===== src/rtl/sum_latch_uart_if.sv =====
// sum_latch_uart_if: operand strobes, operand bus, result and UART pins of the sum-latch core
interface sum_latch_uart_if #(parameter int DATA_W = 4);
    logic              save_a_n;
    logic              save_b_n;
    logic              op_sub;
    logic [DATA_W-1:0] data_input;
    logic [DATA_W:0]   result;
    logic              uart_txd;
    logic              uart_tx_busy;
    modport master (
        output save_a_n, save_b_n, op_sub, data_input,
        input  result, uart_txd, uart_tx_busy
    );
    modport slave (
        input  save_a_n, save_b_n, op_sub, data_input,
        output result, uart_txd, uart_tx_busy
    );
endinterface


===== src/rtl/sum_latch_uart_core.sv =====
// sum_latch_uart_core: latches two operands on save strobes, adds/subtracts them and sends the result over 8N1 UART
module sum_latch_uart_core #(
    parameter int DATA_W       = 4,
    parameter int CLKS_PER_BIT = 434,
    parameter int SYNC_STAGES  = 2
) (
    input logic clk,
    input logic reset,
    sum_latch_uart_if.slave bus
);
    localparam int RES_W  = DATA_W + 1;
    localparam int NBYTES = (RES_W + 7) / 8;
    localparam int BUF_W  = NBYTES * 8;
    localparam int CW     = $clog2(CLKS_PER_BIT);
    localparam int BW     = NBYTES > 1 ? $clog2(NBYTES) : 1;

    typedef enum logic [2:0] {IDLE, LOAD, START, DATA, STOP} state_t;

    state_t             state, state_next;
    logic [SYNC_STAGES-1:0] sync_a, sync_b, sync_s;
    logic               prev_a, prev_b;
    logic               stb_a, stb_b, request;
    logic [DATA_W-1:0]  op_a, op_b;
    logic [RES_W-1:0]   result;
    logic [BUF_W-1:0]   shift_buf;
    logic [CW-1:0]      clk_cnt;
    logic [2:0]         bit_idx;
    logic [BW-1:0]      byte_idx;
    logic               tick, last_byte;

    assign stb_a     = prev_a & ~sync_a[SYNC_STAGES-1];
    assign stb_b     = prev_b & ~sync_b[SYNC_STAGES-1];
    assign tick      = clk_cnt == CW'(CLKS_PER_BIT - 1);
    assign last_byte = byte_idx == BW'(NBYTES - 1);

    assign bus.result       = result;
    assign bus.uart_tx_busy = state != IDLE;
    assign bus.uart_txd     = state == START ? 1'b0 : state == DATA ? shift_buf[bit_idx] : 1'b1;

    // synchronise the asynchronous pins and keep the previous save level for edge detection
    always_ff @(posedge clk or posedge reset) begin
        if (reset) begin
            sync_a <= '1;
            sync_b <= '1;
            sync_s <= '0;
            prev_a <= 1'b1;
            prev_b <= 1'b1;
        end else begin
            sync_a <= {sync_a[SYNC_STAGES-2:0], bus.save_a_n};
            sync_b <= {sync_b[SYNC_STAGES-2:0], bus.save_b_n};
            sync_s <= {sync_s[SYNC_STAGES-2:0], bus.op_sub};
            prev_a <= sync_a[SYNC_STAGES-1];
            prev_b <= sync_b[SYNC_STAGES-1];
        end
    end

    // operand latches, registered arithmetic and the coalescing transmit request (a new strobe beats the LOAD clear)
    always_ff @(posedge clk or posedge reset) begin
        if (reset) begin
            op_a    <= '0;
            op_b    <= '0;
            result  <= '0;
            request <= 1'b0;
        end else begin
            if (stb_a) op_a <= bus.data_input;
            if (stb_b) op_b <= bus.data_input;
            result  <= sync_s[SYNC_STAGES-1] ? RES_W'(op_a) - RES_W'(op_b) : RES_W'(op_a) + RES_W'(op_b);
            request <= stb_a | stb_b | (request & (state_next != LOAD));
        end
    end

    // transmitter state register
    always_ff @(posedge clk or posedge reset) begin
        if (reset) state <= IDLE;
        else       state <= state_next;
    end

    // transmitter next-state logic
    always_comb begin
        state_next = state;
        case (state)
            IDLE:    if (request) state_next = LOAD;
            LOAD:    state_next = START;
            START:   if (tick) state_next = DATA;
            DATA:    if (tick && bit_idx == 3'd7) state_next = STOP;
            STOP:    if (tick) state_next = last_byte ? IDLE : START;
            default: state_next = IDLE;
        endcase
    end

    // bit timer, bit/byte counters and the result snapshot shifted out one byte per frame
    always_ff @(posedge clk or posedge reset) begin
        if (reset) begin
            clk_cnt   <= '0;
            bit_idx   <= '0;
            byte_idx  <= '0;
            shift_buf <= '0;
        end else begin
            clk_cnt <= (state == IDLE || state == LOAD || tick) ? '0 : clk_cnt + 1'b1;
            if (state == LOAD) begin
                bit_idx   <= '0;
                byte_idx  <= '0;
                shift_buf <= BUF_W'(result);
            end else begin
                if (state == DATA && tick) bit_idx <= bit_idx + 1'b1;
                if (state == STOP && tick && !last_byte) begin
                    byte_idx  <= byte_idx + 1'b1;
                    shift_buf <= shift_buf >> 8;
                end
            end
        end
    end
endmodule


===== src/flat_wrapper.sv =====
// flat-port wrapper written by rule: the top's interface ports become plain ports
module sum_latch_uart_core_flat 
#(
    parameter int DATA_W       = 4,
    parameter int CLKS_PER_BIT = 434,
    parameter int SYNC_STAGES  = 2
)
  (clk, reset, bus_save_a_n, bus_save_b_n, bus_op_sub, bus_data_input, bus_result, bus_uart_txd, bus_uart_tx_busy);
  sum_latch_uart_if #(.DATA_W(DATA_W)) bus_i ();
  input logic clk;
  input logic reset;
  input wire logic [$bits(bus_i.save_a_n)-1:0] bus_save_a_n;
  input wire logic [$bits(bus_i.save_b_n)-1:0] bus_save_b_n;
  input wire logic [$bits(bus_i.op_sub)-1:0] bus_op_sub;
  input wire logic [$bits(bus_i.data_input)-1:0] bus_data_input;
  output wire logic [$bits(bus_i.result)-1:0] bus_result;
  output wire logic [$bits(bus_i.uart_txd)-1:0] bus_uart_txd;
  output wire logic [$bits(bus_i.uart_tx_busy)-1:0] bus_uart_tx_busy;
  assign bus_i.save_a_n = bus_save_a_n;
  assign bus_i.save_b_n = bus_save_b_n;
  assign bus_i.op_sub = bus_op_sub;
  assign bus_i.data_input = bus_data_input;
  assign bus_result = bus_i.result;
  assign bus_uart_txd = bus_i.uart_txd;
  assign bus_uart_tx_busy = bus_i.uart_tx_busy;
  sum_latch_uart_core #(.DATA_W(DATA_W), .CLKS_PER_BIT(CLKS_PER_BIT), .SYNC_STAGES(SYNC_STAGES)) u_core (.clk(clk), .reset(reset), .bus(bus_i));
endmodule

===== config.mk =====
export PLATFORM = asap7
export DESIGN_NAME = sum_latch_uart_core_flat
export DESIGN_NICKNAME = d
export VERILOG_FILES = /design/src/rtl/sum_latch_uart_if.sv /design/src/rtl/sum_latch_uart_core.sv /design/src/flat_wrapper.sv
export SDC_FILE = /design/constraint.sdc
export NUM_CORES = 1
export LEC_CHECK = 0
export BUFFER_PORTS_ARGS = -buffer_cell BUFx2_ASAP7_75t_R
export CORE_AREA = 1.2 1.2 10.5 10.7
export CORNER = TC
export DETAILED_ROUTE_END_ITERATION = 6
export DIE_AREA = 0 0 11.7 11.9
export SYNTH_ARGS = -nofsm -noshare
export SYNTH_HDL_FRONTEND = slang
export SYNTH_SLANG_ARGS = --single-unit

===== constraint.sdc =====
# times in ps, capacitances in fF
create_clock -name clk -period 310 [get_ports clk]
set_input_delay 31 -clock clk [delete_from_list [all_inputs] [get_ports clk]]
set_output_delay 31 -clock clk [all_outputs]
set_load 0.5 [all_outputs]

==> results of run 1 <==
## state kept, by name (all words and copies together), names as in the netlist, 2 cells and up
| register | count |
|---|---|
| u_core.clk_cnt | 9 |
| u_core.bus.result | 5 |
| u_core.shift_buf | 5 |
| u_core.op_a | 4 |
| u_core.op_b | 4 |
| u_core.bit_idx | 3 |
| u_core.state | 3 |
| u_core.sync_a | 2 |
| u_core.sync_b | 2 |
| u_core.sync_s | 2 |
## worst reg2reg max path: stages (launching register included)
cell                     delay, ps
DFFASRHQNx1_ASAP7_75t_R         71
INVx2_ASAP7_75t_R               14
NAND2x1_ASAP7_75t_R             10
XNOR2x2_ASAP7_75t_R             31
FAx1_ASAP7_75t_R                29
BUFx3_ASAP7_75t_R               33
OA21x2_ASAP7_75t_R              24
AND3x1_ASAP7_75t_R              17
OR4x1_ASAP7_75t_R               32
AND2x2_ASAP7_75t_R              21
AOI211x1_ASAP7_75t_R            13
## kinds of logic (layout without fill, tap and decap cells)
logic type / after synthesis / in the layout
adder cells (fa/ha/maj): 3 / 3
AO/OA/AOI/OAI: 39 / 39
buffers and inverters: 36 / 84
XOR/XNOR: 9 / 9
AND/OR/NAND/NOR: 70 / 70
other: 1 / 43
flip-flops: 43 / 43
## cell usage in the layout (no fill, tap or decap), drive strengths merged, types with 5 or more instances in the layout
cell type	netlist	routed
INV	31	31
OR3	5	5
OAI22	5	5
XNOR2	5	5
NAND2	16	16
AO21	12	12
TIEHI	1	43
NOR2	9	9
OR2	6	6
AND2	9	9
BUF	5	53
DFFASRHQN	43	43
AND3	15	15
OA21	12	12
## cells in the mapped netlist (all sizes together), types with 2 or more instances
cell type	instances	share of area (%)
OR2	6	1.7
NAND2	16	4.5
NOR2	9	2.6
OAI22	5	2.4
OR3	5	1.5
AND2	9	2.6
XNOR2	5	2.6
OA21	12	4.0
AOI211	2	1.1
OAI21	2	0.76
AND3	15	4.3
AND5	2	0.76
AO21	12	3.4
AOI21	2	0.76
OR5	3	1.1
BUF	5	1.4
DFFASRHQN	43	53
XOR2	4	2.1
OR4	3	0.99
FA	2	1.3
INV	31	4.4
OA211	2	0.76
## repair_timing
item                                   4_1_cts  5_1_grt
setup buffers                                3        0
gates resized for setup                      0        1
pin swaps                                    3        1
setup endpoints to repair                    3        3
hold buffers                                12        3
endpoints found under the hold margin       21        3
## area by class of cell
cell class	count	share of cell area (%)
sequential	43	42.27
multi-input combinational	121	32.97
tie	43	4.877
tap	68	5.142
timing repair buffer	45	9.112
clock buffer	8	2.042
inverter	31	3.592
## routing by layer
layer / vias up / track usage [%] / part of all wire, %
M1: 794 / - / -
M2: 1127 / 9.815 / 42
M3: 59 / 9.402 / 49
M4: 8 / 1.755 / 6.7
M5: 0 / 1.481 / 2.3
M6: 0 / 0 / 0
M7: - / 0 / 0
## worst paths after layout
path | from | to | slack, ps | depth (start not counted)
max | u_core.op_b[0] | u_core.bus.result[4] | -3 | 10
min | bus_data_input[0] | u_core.op_a[0] | 10 | 3
max reg2reg | u_core.op_b[0] | u_core.bus.result[4] | -3 | 10
min reg2reg | u_core.sync_s[0] | u_core.sync_s[1] | 45 | 1
max in group asynchronous | reset | u_core.shift_buf[3] | 204 | 5
min in group asynchronous | reset | u_core.op_b[2] | 14 | 4
## power by group
part / internal, mW / total (mW) / leakage (nW) / switching (mW)
Clock: 0.0411 / 0.0926 / 0.887 / 0.0514
Combinational: 0.100 / 0.189 / 15.9 / 0.0885
Sequential: 0.179 / 0.212 / 7.27 / 0.0328
==> results.yml, run 1 <==
run_status:
  result_of_the_run: "complete, but fails checks"
  violated_checks: "negative setup slack"
cts:
  ctsRootBufferMaster: "BUFx2_ASAP7_75t_R"
  clk_transition_reported_paths_ps: 38
  clkLatencyLatePin_ps: 54
  tritoncts_num_sinks: 43
  cts-root-to-sink-buffers: 2
  cts_inserted_buffers: 5
  ctsHtreeMaxLevel: 2
  tritoncts: "done"
sta:
  rsz0062_at_grt: "yes"
  hold_ws_ps: 10.14
  setup_tns_ps: -6.529
  skew_ps: 4.900
  period_share_pct: 101.1
  number_of_endpoints_failing_setup_at_the_final_stage: 2
  postLayoutSetupSlackWorst_ps: -3.314
  achievable-frequency_ghz: 3.192
  slew_headroom_pct: 67.76
  period_minus_slack_ps: 313.3
  worstMarginPinSlew_ps: 103.2
  hold_violations: 0
  drv_slew: 0
finish:
  fin_area_um2: 38.56
  final-seq-area_um2: 16.30
  multi_input_area_um2: 12.71
  final_cell_count_no_fill: 359
  diodes: 0
  post_route_cells_drive_above_1_share_pct: 32.65
  finalNetCount: 301
  syn2layout_area_growth_pct: 25.00
  fillers: 460
  post_route_core_utilization_pct: 45.49
synthesis:
  yosys.area_share.adder_pct: 1.749
  yosys_warnings: 1
  netlist-cell-type-count: 30
  yosys.area_share.simple_pct: 20.79
  mapped_cell_area_um2: 30.85
  post_synthesis_compound_gate_area_fraction_pct: 13.99
  ys_ff_latch: 43
  synth_area_per_cell_um2: 0.1535
  combinational_family_with_the_most_area_after_synthesis: "simple AND/OR/NAND/NOR gates"
  proportion_of_synthesized_flip_flops_having_asynchronous_set_or_reset_pct: 100.0
  synthesis.instances: 201
  synth_sequential_area_ratio_pct: 52.84
  yosys_most_used_dff: "DFFASRHQNx1_ASAP7_75t_R"
  yosys.area_share.xor_xnor_pct: 4.679
drt:
  post_drt_wl_per_cell_um: 1.329
  total_number_of_vias: 1988
  drtPass1Iterations: 3
  final_wl_um: 477
  m3WireLength_um: 234
  detail-route-antenna-nets: 0
  via_per_inst: 5.538
  post_route_drc: 0
  routedLengthm2_um: 199
  drt-initial-drc-count: 51
  detailroute.wirelength.m4_um: 32
worst_setup_path:
  critical_path.max_stage_delay_ps: 71
  worst-endpoint-arrival_ps: 349
  crit_slowest_cell: "DFFASRHQNx1_ASAP7_75t_R"
  cp_top_family: "simple AND/OR/NAND/NOR gates"
  path_class: "reg -> reg"
  crit_chain: "INVx2 -> NAND2x1 -> XNOR2x2 -> FAx1 -> BUFx3 -> OA21x2 -> AND3x1 -> OR4x1 -> AND2x2 -> AOI211x1"
  critPathLaunchType: "flop"
  data_required_critical_path_ps: 346
  path_max_fanout: 4
  timing.critical_path.buf_inv: 2
  crit_path_end_kind: "flop"
power:
  total_leakage_power_nw: 24.01
  power-per-cell-area_nw_per_um2: 12790
  total_power_consumption_mw: 0.4933
  ir_worst_vdd_v: 0.003086
placed_design:
  place_ws_ps: -0.01449
  placed_cells_incl_taps: 333
  portBuffers: 15
  dp_hpwl_um: 356.1
  place_area_um2: 36.41
  place.gp.congestion: 0.5477
floorplan:
  num_rows: 34
  top_level_ports: 16
  die_area_um2: 139.2
  die_h_um: 11.90
  core-area_um2: 84.77
  fp.dieW_um: 11.70
  initial_core_utilization_pct: 36.39
grt:
  grt_pass1_wl_um: 838
  grt_use_total_pct: 4.600
  grt_remaining_overflow: 0
  pin_count_of_the_biggest_net_entering_global_routing: 34
  grt_pass1_vias: 1914
hold_path:
  hold_crit_class: "in -> reg"
run:
  cap_viol_max_count: 0
Power figures use the tool's default switching activity.
==> run 2, diff against run 1 <==
--- a/config.mk
+++ b/config.mk
@@ -5,11 +5,13 @@
 export SDC_FILE = /design/constraint.sdc
 export NUM_CORES = 1
 export LEC_CHECK = 0
+export ABC_AREA = 1
 export BUFFER_PORTS_ARGS = -buffer_cell BUFx2_ASAP7_75t_R
-export CORE_AREA = 1.2 1.2 10.5 10.7
+export CORE_AREA = 1.2 1.2 9.6 9.8
 export CORNER = TC
 export DETAILED_ROUTE_END_ITERATION = 6
-export DIE_AREA = 0 0 11.7 11.9
+export DIE_AREA = 0 0 10.8 11
+export PLACE_DENSITY = 0.71
 export SYNTH_ARGS = -nofsm -noshare
 export SYNTH_HDL_FRONTEND = slang
 export SYNTH_SLANG_ARGS = --single-unit
==> results.yml, run 2 <==
worst_setup_path:
  worst-endpoint-arrival_ps: 333
  path_class: "reg -> reg"
  rr_endpoint: "u_core.bus.result[4]"
  critPathLaunchType: "flop"
  crit_path_frequent_cell: "NAND2x1_ASAP7_75t_R"
  crit_slowest_cell: "DFFASRHQNx1_ASAP7_75t_R"
  critical_path.max_stage_delay_ps: 76
  crit_path_end_kind: "flop"
  path_max_fanout: 3
  r2r_worst_path_depth: 10
  data_required_critical_path_ps: 348
  setup.reg_to_reg.worst_slack_ps: 16
  timing.rr.start: "u_core.op_b[0]"
  crit_chain: "NAND2x2 -> AND2x2 -> OAI21x1 -> OA21x2 -> FAx1 -> BUFx3 -> NAND2x1 -> NAND2x1 -> AOI21x1 -> XOR2x2"
floorplan:
  top_level_ports: 16
  fp.dieW_um: 10.80
  initial_core_utilization_pct: 48.64
  die_area_um2: 118.8
  num_rows: 31
  die_h_um: 11
  core-area_um2: 69.60
grt:
  grt_remaining_overflow: 0
  grt_pass1_vias: 2000
  grt_use_total_pct: 5.580
  pin_count_of_the_biggest_net_entering_global_routing: 27
  grt_pass1_wl_um: 867
finish:
  syn2layout_area_growth_pct: 20.11
  diodes: 0
  layout_top_registers: "u_core.clk_cnt: 9 flops, u_core.bus.result: 5 flops, u_core.shift_buf: 5 flops"
  largest_register: "u_core.clk_cnt"
  finalNetCount: 328
  most-common-layout-cells: "DFFASRHQNx1_ASAP7_75t_R, TIEHIx1_ASAP7_75t_R, INVx1_ASAP7_75t_R, BUFx2_ASAP7_75t_R, NAND2x1_ASAP7_75t_R"
  post_route_cells_drive_above_1_share_pct: 24.53
  largest_reg_flops: 9
  fin_area_um2: 40.66
cts:
  cts-root-to-sink-buffers: 2
  cts_inserted_buffers: 5
  number_of_gates_given_a_new_drive_strength_after_cts: 0
  clkLatencyLatePin_ps: 54
  tritoncts: "done"
  ctsHtreeMaxLevel: 2
  ctsRootBufferMaster: "BUFx2_ASAP7_75t_R"
  tritoncts_num_sinks: 43
  clk_transition_reported_paths_ps: 39
power:
  power-per-cell-area_nw_per_um2: 12350
  total_leakage_power_nw: 24.97
  ir_worst_vdd_v: 0.002696
hold_path:
  hold-path-endpoint: "u_core.op_b[0]"
  hold_crit_class: "in -> reg"
  hold-path-cell-count: 3
  hold_start: "bus_data_input[0]"
synthesis:
  synth_top_cells_by_area: "DFFASRHQNx1_ASAP7_75t_R, NAND2x1_ASAP7_75t_R, NOR2x1_ASAP7_75t_R"
  synth_sequential_area_ratio_pct: 48.15
  yosys_most_used_dff: "DFFASRHQNx1_ASAP7_75t_R"
  synth_commonest_cells: "DFFASRHQNx1_ASAP7_75t_R, INVx1_ASAP7_75t_R, NAND2x1_ASAP7_75t_R"
  proportion_of_synthesized_flip_flops_having_asynchronous_set_or_reset_pct: 100.0
  ys_ff_latch: 43
  yosysTopAreaCellShare_pct: 48.15
  synth_top_area_cell: "DFFASRHQNx1_ASAP7_75t_R"
  synthesis.instances: 235
  yosys_warnings: 1
  most_numerous_cell_in_the_yosys_netlist: "DFFASRHQNx1_ASAP7_75t_R"
  netlist-cell-type-count: 31
  synth_area_per_cell_um2: 0.1441
  mapped_cell_area_um2: 33.86
placed_design:
  place_area_um2: 38.56
  dp_hpwl_um: 380.8
  portBuffers: 15
  place.gp.congestion: 0.5625
sta:
  period_minus_slack_ps: 294.4
  slew_headroom_pct: 62.21
  period_share_pct: 94.98
  worstMarginPinSlew_ps: 120.9
  drv_slew: 0
  achievable-frequency_ghz: 3.396
  skew_ps: 5.870
  hold_violations: 0
  hold_ws_ps: 8.799
  number_of_endpoints_failing_setup_at_the_final_stage: 0
  rsz0062_at_grt: "no"
run:
  cap_viol_max_count: 0
drt:
  total_number_of_vias: 2058
  drtPass1Iterations: 3
  drt-initial-drc-count: 40
  final_wl_um: 479
  post_route_drc: 0
  detail-route-antenna-nets: 0
  post_drt_wl_per_cell_um: 1.261
  via_per_inst: 5.416
run_status:
  result_of_the_run: "finished, final reports clean"
-- run 2: timing repair --
action,CTS,global route
hold buffers,11,3
hold endpoints to repair,30,3
setup buffers,0,3
endpoints found under the setup margin,0,1
-- run 2: cell families (layout without fill, tap and decap cells) --
| group | after synthesis | count (layout) | share of synthesized area, % |
|---|---|---|---|
| compound gates | 44 | 44 | 13.70 |
| flops | 43 | 43 | 48.15 |
| xor+xnor | 5 | 5 | 2.412 |
| buf+inv | 50 | 91 | 7.752 |
| simple gates | 90 | 90 | 26.66 |
| fa+ha+maj | 2 | 2 | 1.206 |
| other cells | 1 | 43 | 0.1292 |
-- run 2: worst max path at each step --
stage,start,endpoint,slack (ps),depth (start not counted)
floorplan,u_core.op_b[0],u_core.bus.result[4],-4,11
global placement,u_core.op_b[0],u_core.bus.result[4],27,10
detailed placement,u_core.op_b[0],u_core.bus.result[4],23,10
CTS,u_core.state[0],bus_uart_txd,4,5
global route,u_core.op_b[0],u_core.bus.result[4],2,10
finish,u_core.op_b[0],u_core.bus.result[4],16,10
-- run 2: final cells by class --
type | instances | area [µm²]
inverter | 46 | 2.158
multi-input combinational | 141 | 14.89
fill | 376 | 28.94
tap | 62 | 1.808
clock buffer | 7 | 0.7436
sequential | 43 | 16.30
tie | 43 | 1.881
timing repair buffer | 37 | 2.814
clock inverter | 1 | 0.07290
-- run 2: metrics by stage --
stage / util, % / setup TNS, ps / power [mW] / setup slack, ps / cells
6_report: 58.42 / 0 / 0.5023 / 15.57 / 380
5_1_grt: 58.42 / 0 / 0.5249 / 1.512 / 380
4_1_cts: 57.73 / 0 / 0.5008 / 3.972 / 374
3_5_place_dp: 55.40 / 0 / 0.4063 / 22.61 / 355
3_3_place_gp: 55.40 / 0 / 0.4036 / 26.65 / 355
2_1_floorplan: - / -3.934 / 0.3697 / -3.934 / 277
-- run 2: report_power, final --
group | total (mW) | switching [mW] | leakage, nW | internal [mW]
combinational | 0.202 | 0.111 | 16.9 | 0.0907
sequential | 0.206 | 0.0310 | 7.11 | 0.175
clock | 0.0941 | 0.0520 | 0.964 | 0.0421
-- run 2: critical path: cells and delay by family, from the launching register on --
kind | cells | cell delay (ps)
DFF | 1 | 76
and+or+nand+nor | 4 | 75
AOI/OAI and AO/OA | 3 | 41
xor gates and xnor gates | 1 | 33
buffers and inverters | 1 | 29
adders and majority gates | 1 | 25
-- run 2: routing by layer --
metal	wire length, µm	GRT usage [%]	share of wire [%]	vias up
M1	-	-	-	843
M2	186	12.09	39	1147
M3	252	11.41	53	54
M4	24	1.916	5.0	14
M5	16	1.838	3.3	0
M6	0	0	0	0
M7	0	0	0	-
==> run 3, diff against run 2 <==
--- a/config.mk
+++ b/config.mk
@@ -6,12 +6,14 @@
 export NUM_CORES = 1
 export LEC_CHECK = 0
 export ABC_AREA = 1
-export BUFFER_PORTS_ARGS = -buffer_cell BUFx2_ASAP7_75t_R
 export CORE_AREA = 1.2 1.2 9.6 9.8
 export CORNER = TC
+export CTS_CLUSTER_DIAMETER = 30
+export CTS_CLUSTER_SIZE = 10
 export DETAILED_ROUTE_END_ITERATION = 6
 export DIE_AREA = 0 0 10.8 11
-export PLACE_DENSITY = 0.71
+export DONT_BUFFER_PORTS = 1
+export PLACE_DENSITY = 0.68
 export SYNTH_ARGS = -nofsm -noshare
 export SYNTH_HDL_FRONTEND = slang
 export SYNTH_SLANG_ARGS = --single-unit
==> results.yml, run 3 (same netlist as run 2, synthesis figures left out) <==
placed_design:
  place.gp.congestion: 0.5592
  portBuffers: 0
  place_area_um2: 37.47
  dp_hpwl_um: 375.8
floorplan:
  top_level_ports: 16
  num_rows: 31
  die_area_um2: 118.8
  fp.dieW_um: 10.80
  core-area_um2: 69.60
  initial_core_utilization_pct: 48.64
  die_h_um: 11
worst_setup_path:
  data_required_critical_path_ps: 350
  critPathLaunchType: "flop"
  worst-endpoint-arrival_ps: 332
  setup.reg_to_reg.worst_slack_ps: 18
  crit_path_end_kind: "flop"
  path_class: "reg -> reg"
  path_max_fanout: 3
grt:
  grt_remaining_overflow: 0
  grt_pass1_wl_um: 871
  grt_use_total_pct: 5.573
  grt_pass1_vias: 2028
  pin_count_of_the_biggest_net_entering_global_routing: 21
drt:
  final_wl_um: 495
  post_route_drc: 0
  total_number_of_vias: 2098
  post_drt_wl_per_cell_um: 1.324
  drt-initial-drc-count: 30
  detail-route-antenna-nets: 0
  via_per_inst: 5.610
  drtPass1Iterations: 2
cts:
  ctsHtreeMaxLevel: 2
  number_of_gates_given_a_new_drive_strength_after_cts: 0
  ctsRootBufferMaster: "BUFx2_ASAP7_75t_R"
  tritoncts_num_sinks: 43
  clk_transition_reported_paths_ps: 36
  clkLatencyLatePin_ps: 55
  tritoncts: "done"
  cts-root-to-sink-buffers: 2
  cts_inserted_buffers: 5
finish:
  diodes: 0
  syn2layout_area_growth_pct: 18.69
  largest_register: "u_core.clk_cnt"
  fin_area_um2: 40.18
  most-common-layout-cells: "DFFASRHQNx1_ASAP7_75t_R, TIEHIx1_ASAP7_75t_R, INVx1_ASAP7_75t_R, BUFx2_ASAP7_75t_R, NAND2x1_ASAP7_75t_R"
  post_route_cells_drive_above_1_share_pct: 23.08
  finalNetCount: 323
  post_route_core_utilization_pct: 57.73
  layout_top_registers: "u_core.clk_cnt: 9 flops, u_core.bus.result: 5 flops, u_core.shift_buf: 5 flops"
  largest_reg_flops: 9
sta:
  period_share_pct: 94.14
  number_of_endpoints_failing_setup_at_the_final_stage: 0
  slew_headroom_pct: 71.13
  period_minus_slack_ps: 291.8
  setup_tns_ps: 0
  drv_slew: 0
  skew_ps: 5.556
  worstMarginPinSlew_ps: 92.38
  rsz0062_at_grt: "no"
  hold_violations: 0
  achievable-frequency_ghz: 3.427
power:
  total_leakage_power_nw: 24.33
  power-per-cell-area_nw_per_um2: 12020
  ir_worst_vdd_v: 0.002998
run:
  cap_viol_max_count: 0
hold_path:
  hold_crit_class: "in -> async"
run_status:
  result_of_the_run: "finished, final reports clean"
==> run 3: changes by cell type in the layout (fill, tap and decap cells not counted) <==
cell / previous run / this run
BUFx2_ASAP7_75t_R: 34 / 32
BUFx3_ASAP7_75t_R: 8 / 5
INVx3_ASAP7_75t_R: 3 / 2
==> run 3: what timing repair did <==
| action | in CTS | in global routing |
|---|---|---|
| endpoints found under the hold margin | 37 | 3 |
| hold buffers | 24 | 3 |
| setup buffers | 0 | 0 |
==> run 3: per-stage QoR <==
stage | total power [mW] | worst slack [ps] | std cells | hold slack (ps)
after floorplan | 0.3697 | -3.934 | 277 | 20.62
after global placement | 0.3885 | 26.50 | 340 | 20.67
after detailed placement | 0.3905 | 23.86 | 340 | 20.67
after CTS | 0.4857 | 17.38 | 371 | 3.273
after global routing | 0.5041 | 6.811 | 374 | 3.776
final | 0.4829 | 18.17 | 374 | 6.776
==> run 3: path summary, 6_finish.rpt <==
kind	startpoint	end	cells after the start
max reg2reg	u_core.op_b[0]	u_core.bus.result[4]	10
max in group asynchronous	reset	u_core.bus.result[0]	4
min in group clk	bus_data_input[1]	u_core.op_b[1]	3
min reg2reg	u_core.sync_a[0]	u_core.sync_a[1]	1
min	reset	u_core.clk_cnt[6]	3
max	u_core.op_b[0]	u_core.bus.result[4]	10
==> run 3: layout make-up <==
type	instances	area, µm²
Clock buffer	7	0.7436
Fill cell	364	29.42
Inverter	46	2.158
Multi-Input combinational cell	141	14.89
Sequential cell	43	16.30
Tap cell	62	1.808
Tie cell	43	1.881
Timing Repair Buffer	32	2.406
==> run 3: power by group <==
part / switching (mW) / internal [mW] / total, mW / leakage, nW
combinational: 0.107 / 0.0777 / 0.185 / 16.3
sequential: 0.0313 / 0.175 / 0.207 / 7.11
clock: 0.0505 / 0.0408 / 0.0913 / 0.887
total: 0.189 / 0.294 / 0.483 / 24.3
==> run 3: routing by layer <==
layer	global-route usage (%)	routed length [µm]	up-vias
M6	0	0	0
M5	1.318	9	0
M3	12.46	269	72
M2	11.27	185	1182
M7	0	0	-
M4	1.846	30	13
M1	-	-	831
==> run 3: critical path, stage by stage (launching register included) <==
cell and delay [ps]:
DFFASRHQNx1_ASAP7_75t_R 75, NAND2x2_ASAP7_75t_R 24, AND2x2_ASAP7_75t_R 25, OAI21x1_ASAP7_75t_R 10
OA21x2_ASAP7_75t_R 19, FAx1_ASAP7_75t_R 26, BUFx3_ASAP7_75t_R 29, NAND2x1_ASAP7_75t_R 10
NAND2x1_ASAP7_75t_R 16, AOI21x1_ASAP7_75t_R 11, XOR2x2_ASAP7_75t_R 33
